File: config.mk
export PLATFORM = ihp-sg13g2
export DESIGN_NAME = student_inc16
export DESIGN_NICKNAME = d
export VERILOG_FILES = /design/src/rtl/student_inc16_pkg.sv /design/src/rtl/student_inc16_full_adder.sv /design/src/rtl/student_inc16.sv
export SDC_FILE = /design/constraint.sdc
export NUM_CORES = 1
export LEC_CHECK = 0
export BUFFER_PORTS_ARGS = -buffer_cell sg13g2_buf_2
export CORE_UTILIZATION = 47
export CTS_CLUSTER_DIAMETER = 150
export DETAILED_ROUTE_END_ITERATION = 12
export GPL_TIMING_DRIVEN = 0
export PLACE_DENSITY = 0.78
export SYNTH_ARGS = -nofsm -noshare
export SYNTH_HDL_FRONTEND = slang
export SYNTH_SLANG_ARGS = --single-unit
File: constraint.sdc
create_clock -name clk -period 1.4 [get_ports clk]
set_input_delay 0 -clock clk [delete_from_list [all_inputs] [get_ports clk]]
set_output_delay 0 -clock clk [all_outputs]
set_load 0.05 [all_outputs]
File: src/rtl/student_inc16_pkg.sv
// ----------------------------------------------------------------------------
// student_inc16_pkg
// Purpose : shared constants and types for the 16-bit ripple-carry adder block.
// Contents:
//   INC16_WIDTH     - default operand/result width of the adder
//   inc16_result_t  - packed {carry, sum} pair, handy for consumers that want
//                     the adder result as one bundle
// ----------------------------------------------------------------------------
package student_inc16_pkg;

  // Only the 16-bit configuration is exercised; other widths elaborate but are
  // not checked.
  localparam int INC16_WIDTH = 16;

  typedef struct packed {
    logic                   carry;
    logic [INC16_WIDTH-1:0] sum;
  } inc16_result_t;

endpackage

File: src/rtl/student_inc16_full_adder.sv
// ----------------------------------------------------------------------------
// full_adder
// Purpose : one-bit full adder built from two half adders (XOR/AND gates) and
//           an OR that merges their carries. Used as the cell of the ripple
//           chain in student_inc16.
// Ports   :
//   a, b  in  1  operand bits
//   cin   in  1  carry from the next-lower bit
//   sum   out 1  a ^ b ^ cin
//   cout  out 1  carry into the next-higher bit
// ----------------------------------------------------------------------------
module full_adder (
  input  logic a,
  input  logic b,
  input  logic cin,
  output logic sum,
  output logic cout
);

  logic ha0_sum;
  logic ha0_carry;
  logic ha1_carry;

  // First half adder combines the two operand bits.
  assign ha0_sum   = a ^ b;
  assign ha0_carry = a & b;

  // Second half adder folds in the incoming carry.
  assign sum       = ha0_sum ^ cin;
  assign ha1_carry = ha0_sum & cin;

  // At most one half adder can generate a carry, so OR is sufficient.
  assign cout      = ha0_carry | ha1_carry;

endmodule

File: src/rtl/student_inc16.sv
// ----------------------------------------------------------------------------
// student_inc16
// Purpose : WIDTH-bit adder for the Hack ALU family. Produces a combinational
//           sum/carry with zero latency and a registered copy for pipelined
//           consumers. Addition wraps modulo 2^WIDTH; signed and unsigned
//           operands share the same bit pattern, so no overflow flag exists.
// Ports   :
//   clk      in   1      rising-edge clock, used only by the registered outputs
//   rst      in   1      asynchronous active-high reset of the registered outputs
//   a        in   WIDTH  operand A
//   b        in   WIDTH  operand B
//   out      out  WIDTH  combinational a + b (low WIDTH bits)
//   carry    out  1      combinational carry-out of the top bit
//   out_q    out  WIDTH  out captured on each rising clk
//   carry_q  out  1      carry captured on each rising clk
// ----------------------------------------------------------------------------
module student_inc16
  import student_inc16_pkg::*;
#(
  parameter int WIDTH = INC16_WIDTH
) (
  input  logic             clk,
  input  logic             rst,
  input  logic [WIDTH-1:0] a,
  input  logic [WIDTH-1:0] b,
  output logic [WIDTH-1:0] out,
  output logic             carry,
  output logic [WIDTH-1:0] out_q,
  output logic             carry_q
);

  // carry_chain[i] is the carry into bit i; carry_chain[WIDTH] is the carry-out.
  logic [WIDTH:0]   carry_chain;
  logic [WIDTH-1:0] sum_bits;
  logic [WIDTH-1:0] out_d;
  logic             carry_d;

  assign carry_chain[0] = 1'b0;

  // Explicit ripple chain: each cell consumes the carry of the cell below.
  for (genvar i = 0; i < WIDTH; i++) begin : g_ripple
    full_adder u_fa (
      .a    (a[i]),
      .b    (b[i]),
      .cin  (carry_chain[i]),
      .sum  (sum_bits[i]),
      .cout (carry_chain[i+1])
    );
  end

  assign out   = sum_bits;
  assign carry = carry_chain[WIDTH];

  // The registered copy always follows the combinational result; there is no
  // enable, so the next-state is simply the current sum and carry.
  always_comb begin
    out_d   = out;
    carry_d = carry;
  end

  // Reset clears only the registered copy; the combinational path above never
  // sees clk or rst.
  always_ff @(posedge clk or posedge rst) begin
    if (rst) begin
      out_q   <= '0;
      carry_q <= 1'b0;
    end else begin
      out_q   <= out_d;
      carry_q <= carry_d;
    end
  end

endmodule

==> impl_metrics.toml, run 1 <==
[setup_path]
crit_family = "compound AO/OA/AOI/OAI gates"
required_ns = 1.40
criticalPathCategory = "input port to output pin"
cp-start-kind = "input port"
cp_max_fo = 4
slowest_stage = "a221oi_1"
cp-startpoint = "a[0]"
crit_chain = "buf_16, a22oi_1, or2_1, a221oi_1, a21o_2, a22oi_1, nor4_2, a22oi_1, o21ai_1, xnor2_1, buf_8"
critPathArrivalTime_ns = 1.39
slowest_delay_ns = 0.20
crit_top_cell = "a22oi_1"
critPathCaptureType = "output pin"
cp_num_buf_inv = 2

[clock_tree]
clk_pin_slew_worst_paths_ns = 0.06
htree_levels = 2
root_buffer = "buf_2"
cts_buffer_depth = 2
cts_tree = "done"
cts_sinks = 17
cts-buffers-inserted = 5

[global_routing]
grt_antenna_before_repair = 0
grt_pass1_wl_um = 7747
grt_usage_pct = 6.762
grt_max_degree = 9
grt_overflow = 0
grt_pass1_vias = 1173

[sta]
final.setup.tns_ns = 0
worstMarginPinSlew_ns = 0.2463
relSlewSlack_pct = 90.18
fin_crit_sh_pct = 99.61
setup_viol = 0
fmax_mhz = 717.1
hold_viol_final = 0
drv_fanout = 0
slew_viol_final = 0
setup_ws_ns = 0.005486
grt_setup_unrepaired = "true"
post-route-min-period_ns = 1.395

[run_status]
status = "finished, final reports clean"

[hold_path]
holdCritStartpoint = "b[3]"
hp-class = "input port to flip-flop"

[floorplanning]
die_width_um = 102.1
dieArea_um2 = 10420
top_level_ports = 68
die_h_um = 102.1
floorplan.initialDensity_pct = 49.30
fp-row-count = 17
core-area_um2 = 4287
taps = 0

[placed_design]
portBuffers = 67
place_ws_ns = -0.2125
placed_area_um2 = 2736
gp_congestion = 0.5340
dp_hpwl_um = 4063
placedCellCount = 209

[power]
switchingPower_uw = 635.0
p_int_mw = 1.136
p_per_area_nw_per_um2 = 566.4
ir_drop_mv = 4.049
p_comb_share_pct = 45.5
seq_power_share_pct = 44.0
power_switching_share_pct = 35.86
p_leak_nw = 100.4
clock_power_share_pct = 10.5

[route]
firstDrtPassIters = 4
via_count = 1156
viasPerCell = 5.093
drc = 0
totalWireLength_um = 4990
wire_per_inst_um = 21.98
antenna_left = 0
drtIter0Drc = 55

[flow_run]
maxCapViolCount = 0

[cells_and_area]
syn_to_final_growth_pct = 47.90
fill_cells = 194
final_common_cell = "buf_2"
antennaDiodeCount = 0
layout_common_cells = "buf_2 (59), buf_1 (26), xnor2_1 (21)"
layout-drive-gt1-share_pct = 34.36
fin_area_um2 = 3126
fin_cells = 227
fin_nets = 260

[synthesis]
syn-cell-area_um2 = 2114
syn_avg_cell_area_um2 = 15.10
ys_seq_elements = 17
ys_seq_area_share_pct = 39.40
netlist_instances = 140
syn_nets = 174
synth_cell_types = 22
yosysWarnings = 1
[logic make-up (layout without fill, tap and decap cells)]
kind of cell | after synthesis | in the layout | share of synthesized area, %
compound gates | 25 | 25 | 12.70
xor+xnor | 31 | 31 | 21.29
buf+inv | 21 | 108 | 6.782
flops | 17 | 17 | 39.40
simple gates | 46 | 46 | 19.83
[metrics by stage]
step / hold slack (ns) / power (mW) / util [%]
2_1_floorplan: 0.08442 / 1.287 / -
3_3_place_gp: 0.1761 / 1.509 / 63.48
3_5_place_dp: 0.1864 / 1.524 / 63.82
4_1_cts: 0.03372 / 1.774 / 72.03
5_1_grt: 0.03398 / 1.851 / 72.92
6_report: 0.03722 / 1.771 / 72.92
[cell type report]
class	instances	area, um2	area share [%]
Multi-Input combinational cell	102	1152	36.85
Sequential cell	17	832.8	26.64
Clock buffer	5	45.36	1.451
Inverter	5	27.22	0.8706
Clock inverter	3	16.33	0.5223
Timing Repair Buffer	81	950.7	30.41
Buffer	14	101.6	3.250
[what timing repair did]
| item | 4_1_cts | 5_1_grt |
|---|---|---|
| hold endpoints to repair | 1 | 0 |
| setup endpoints to repair | 4 | 6 |
| resized for setup | 20 | 3 |
| pin swaps | 11 | 9 |
| setup buffers | 7 | 4 |
| hold buffers | 2 | 0 |
[routing by layer]
layer   track usage (%)  wire length [um]
Metal4                0               104
Metal2            20.30              3148
Metal5                0                 0
Metal3            8.462              1738
[Yosys cell counts (all sizes together)]
cell	count	share of area, %
xnor2	21	14
nor2	18	6.4
dfrbpq	17	39
buf	16	5.5
nand2	10	3.4
xor2	10	6.9
a21oi	8	3.4
or3	8	4.8
a22oi	5	2.6
inv	5	1.3
o21ai	5	2.1
a21o	4	2.5
a221oi	3	2.1
and2	2	0.86
and3	2	1.2
nor3	2	0.86
nand2b	1	0.43
nor2b	1	0.43
nor4	1	1.0
or2	1	0.43
[power groups by stage]
stage	logic (mW)	clock network, mW	registers [mW]
2_1_floorplan	0.338	0	0.949
3_3_place_gp	0.723	0	0.786
3_5_place_dp	0.737	0	0.788
4_1_cts	0.803	0.193	0.779
5_1_grt	0.851	0.217	0.783
6_report	0.806	0.186	0.779
[path summary, 6_finish.rpt]
kind | slack, ns | cells past startpoint | end
worst max-delay path | 0.005 | 11 | out[14]
worst min-delay path | 0.04 | 3 | out_q[3]$_DFF_PP0_
max in group asynchronous | 0.79 | 4 | carry_q$_DFF_PP0_
min in group asynchronous | 0.06 | 2 | out_q[15]$_DFF_PP0_
[tightest hold or removal path: stages]
cell and delay (ns):
buf_8 0.06, xnor2_1 0.06, xnor2_1 0.07
[sequential cells by signal, indices dropped and copies added (netlist names)]
| name | cells |
|---|---|
| carry_q | 1 |
| out_q | 16 |
No activity file was read; power rests on OpenSTA's default activity.
==> run 2: changes to the inputs <==
Settings changed: CORE_UTILIZATION 47 to 43, PLACE_DENSITY 0.78 to 0.77, SYNTH_HIERARCHICAL from default to 1.
==> run 2 against run 1 <==
The run now ends with negative setup slack unresolved. Area after synthesis decreased by 20%. Clock power about the same. Global-route usage increased by 2.4 points. Sequential power decreased by 0.8%. Hold slack got worse by 0.024 ns. Power increased by 2.7%. Via count decreased by 12%. Count of clock-buffer cells in the layout unchanged. Final cell count decreased by 3.1%. Setup slack got worse by 1.5 ns. Sequential share of layout area decreased by 0.62 points. Die area decreased by 8.4%. Critical endpoint is now out[15]. Highest routed layer unchanged.
==> impl_metrics.toml, run 2 <==
[synthesis]
syn_avg_cell_area_um2 = 17.06
yosysWarnings = 19
ys_top_cells_by_area = "dfrbpq_1 (49%), xnor2_1 (27%), nor2_1 (14%)"
ys_seq_area_share_pct = 49.30
synth_top_area_cell = "dfrbpq_1"
ys_seq_elements = 17
netlist_instances = 99
ys.flop_type = "dfrbpq_1"
synthTopCellsByCount = "nor2_1 (32), xnor2_1 (32), dfrbpq_1 (17), a21oi_1 (16)"
syn-cell-area_um2 = 1689
synth_cell_types = 6
netlist.area_leader.share_pct = 49.30

[setup_path]
critPathCaptureType = "output pin"
cp-start-kind = "input port"
required_ns = 1.40
slowest_delay_ns = 0.17
crit_family = "simple AND/OR/NAND/NOR gates"
criticalPathCategory = "input port to output pin"
cp-startpoint = "a[0]"
critPathArrivalTime_ns = 2.88
cp_num_buf_inv = 3
cp_max_fo = 3
slowest_stage = "xnor2_1"
cp-endpoint = "out[15]"
cp.depth = 35

[placed_design]
gp_congestion = 0.4923
placed_area_um2 = 2466
dp_hpwl_um = 3269
portBuffers = 67

[power]
p_int_mw = 1.181
p_comb_share_pct = 47.4
clock_power_share_pct = 10.1
seq_power_share_pct = 42.5
p_per_area_nw_per_um2 = 568.4
power_switching_share_pct = 35.09
ir_drop_mv = 5.681
finalPower_mw = 1.819
switchingPower_uw = 638.4
p_leak_nw = 73.12

[route]
antenna_left = 0
totalWireLength_um = 5040
wl_metal2_um = 3200
firstDrtPassIters = 4
via_count = 1016
drc = 0
wl_metal4_um = 119
drtIter0Drc = 38
highest_layer = "Metal4"
routed-wl-metal3_um = 1720
viasPerCell = 4.618
wire_per_inst_um = 22.91

[sta]
final.setup.tns_ns = -17.58
post-route-min-period_ns = 2.881
setup_viol = 21
worstMarginPinSlew_ns = 0.2303
hold_viol_final = 0
grt_setup_unrepaired = "true"
setup_ws_ns = -1.481
drv_fanout = 0
worst_hold_slack_ns = 0.01354
fmax_mhz = 347.1
relSlewSlack_pct = 90.82
fin_crit_sh_pct = 205.8
slew_viol_final = 0

[floorplanning]
dieArea_um2 = 9540
taps = 0
floorplan.initialDensity_pct = 44.76
core-area_um2 = 3774
fp-row-count = 16
top_level_ports = 68
die_width_um = 97.68
die_h_um = 97.68

[clock_tree]
cts_buffer_depth = 2
cts_sinks = 17
cts_tree = "done"
clk_pin_slew_worst_paths_ns = 0.05
root_buffer = "buf_2"
cts-buffers-inserted = 5
htree_levels = 2

[global_routing]
grt_pass1_wl_um = 8834
grt_max_degree = 9
grt_antenna_before_repair = 0
grt_usage_pct = 9.172
grt_pass1_vias = 1241
grt_overflow = 0

[cells_and_area]
largest_register_ffs = 16
layout_common_cells = "buf_2 (60), xnor2_1 (32), buf_1 (30)"
fin_area_um2 = 3201
top_regs = "out_q: 16 flops, carry_q: 1 flops"
layout-drive-gt1-share_pct = 50.45
antennaDiodeCount = 0
post-route-util_pct = 84.81
fin_nets = 253
final_common_cell = "buf_2"
top_register = "out_q"
syn_to_final_growth_pct = 89.47

[hold_path]
hp-class = "input port to flip-flop"

[run_status]
status = "complete, but fails checks"
violations = "negative setup slack"

[flow_run]
maxCapViolCount = 0
==> run 2: changes by cell type after synthesis, moves of 8 or more <==
cell     delta
or3_1       -8
nor2_1     +15
nand2_1    -10
buf_1      -16
a21oi_1     +8
xor2_1     -10
xnor2_1    +11
==> run 2: cells by family after synthesis <==
| logic type | share of synthesized area, % |
|---|---|
| buffers and inverters | 0.4296 |
| AND/OR/NAND/NOR | 13.75 |
| AO/OA/AOI/OAI | 8.593 |
| flip-flops | 49.30 |
| XOR/XNOR | 27.50 |
| other | 0.4296 |
==> run 2: layer usage <==
metal | track usage (%) | vias to the layer above
Metal4 | 1.572 | 0
Metal2 | 26.93 | 437
Metal3 | 10.65 | 14
Metal1 | - | 565
Metal5 | 0 | -
==> run 2: per-stage QoR <==
stage | setup WS (ns) | cells
after global routing | -1.830 | 220
final | -1.481 | 220
after detailed placement | -1.614 | 170
after floorplan | -1.613 | 101
after CTS | -1.233 | 250
after global placement | -1.489 | 168
==> run 2: how the worst min path moves through the flow <==
stage / startpoint / end / slack, ns / cells after the start
after global placement: a[15] / out_q[15]$_DFF_PP0_ / 0.17 / 2
after detailed placement: a[6] / out_q[6]$_DFF_PP0_ / 0.18 / 2
after floorplan: a[15] / carry / 0.14 / 2
after CTS: rst / out_q[5]$_DFF_PP0_ / 0.008 / 2
after global routing: a[4] / out_q[4]$_DFF_PP0_ / 0.00007 / 2
final: a[4] / out_q[4]$_DFF_PP0_ / 0.01 / 2
==> run 2: area by class of cell <==
cell class                 instances  area, um2
multi-input combinational         80      994.3
fill                             128      573.4
inverter                           1      7.258
clock inverter                     3      16.33
tie                                3      21.77
timing repair buffer             111       1283
sequential                        17      832.8
clock buffer                       5      45.36
==> run 2: what timing repair did <==
item,CTS,global route
endpoints found under the setup margin,21,24
setup buffers,69,29
resized for setup,25,12
pin swaps,22,18
hold buffers,8,2
hold endpoints to repair,8,3
==> run 2: power by group through the flow <==
stage / clock network [mW] / registers [mW] / logic (mW)
floorplan: 0 / 0.940 / 0.299
global placement: 0 / 0.781 / 0.662
detailed placement: 0 / 0.781 / 0.673
CTS: 0.188 / 0.773 / 0.841
global route: 0.219 / 0.777 / 0.923
finish: 0.183 / 0.773 / 0.862
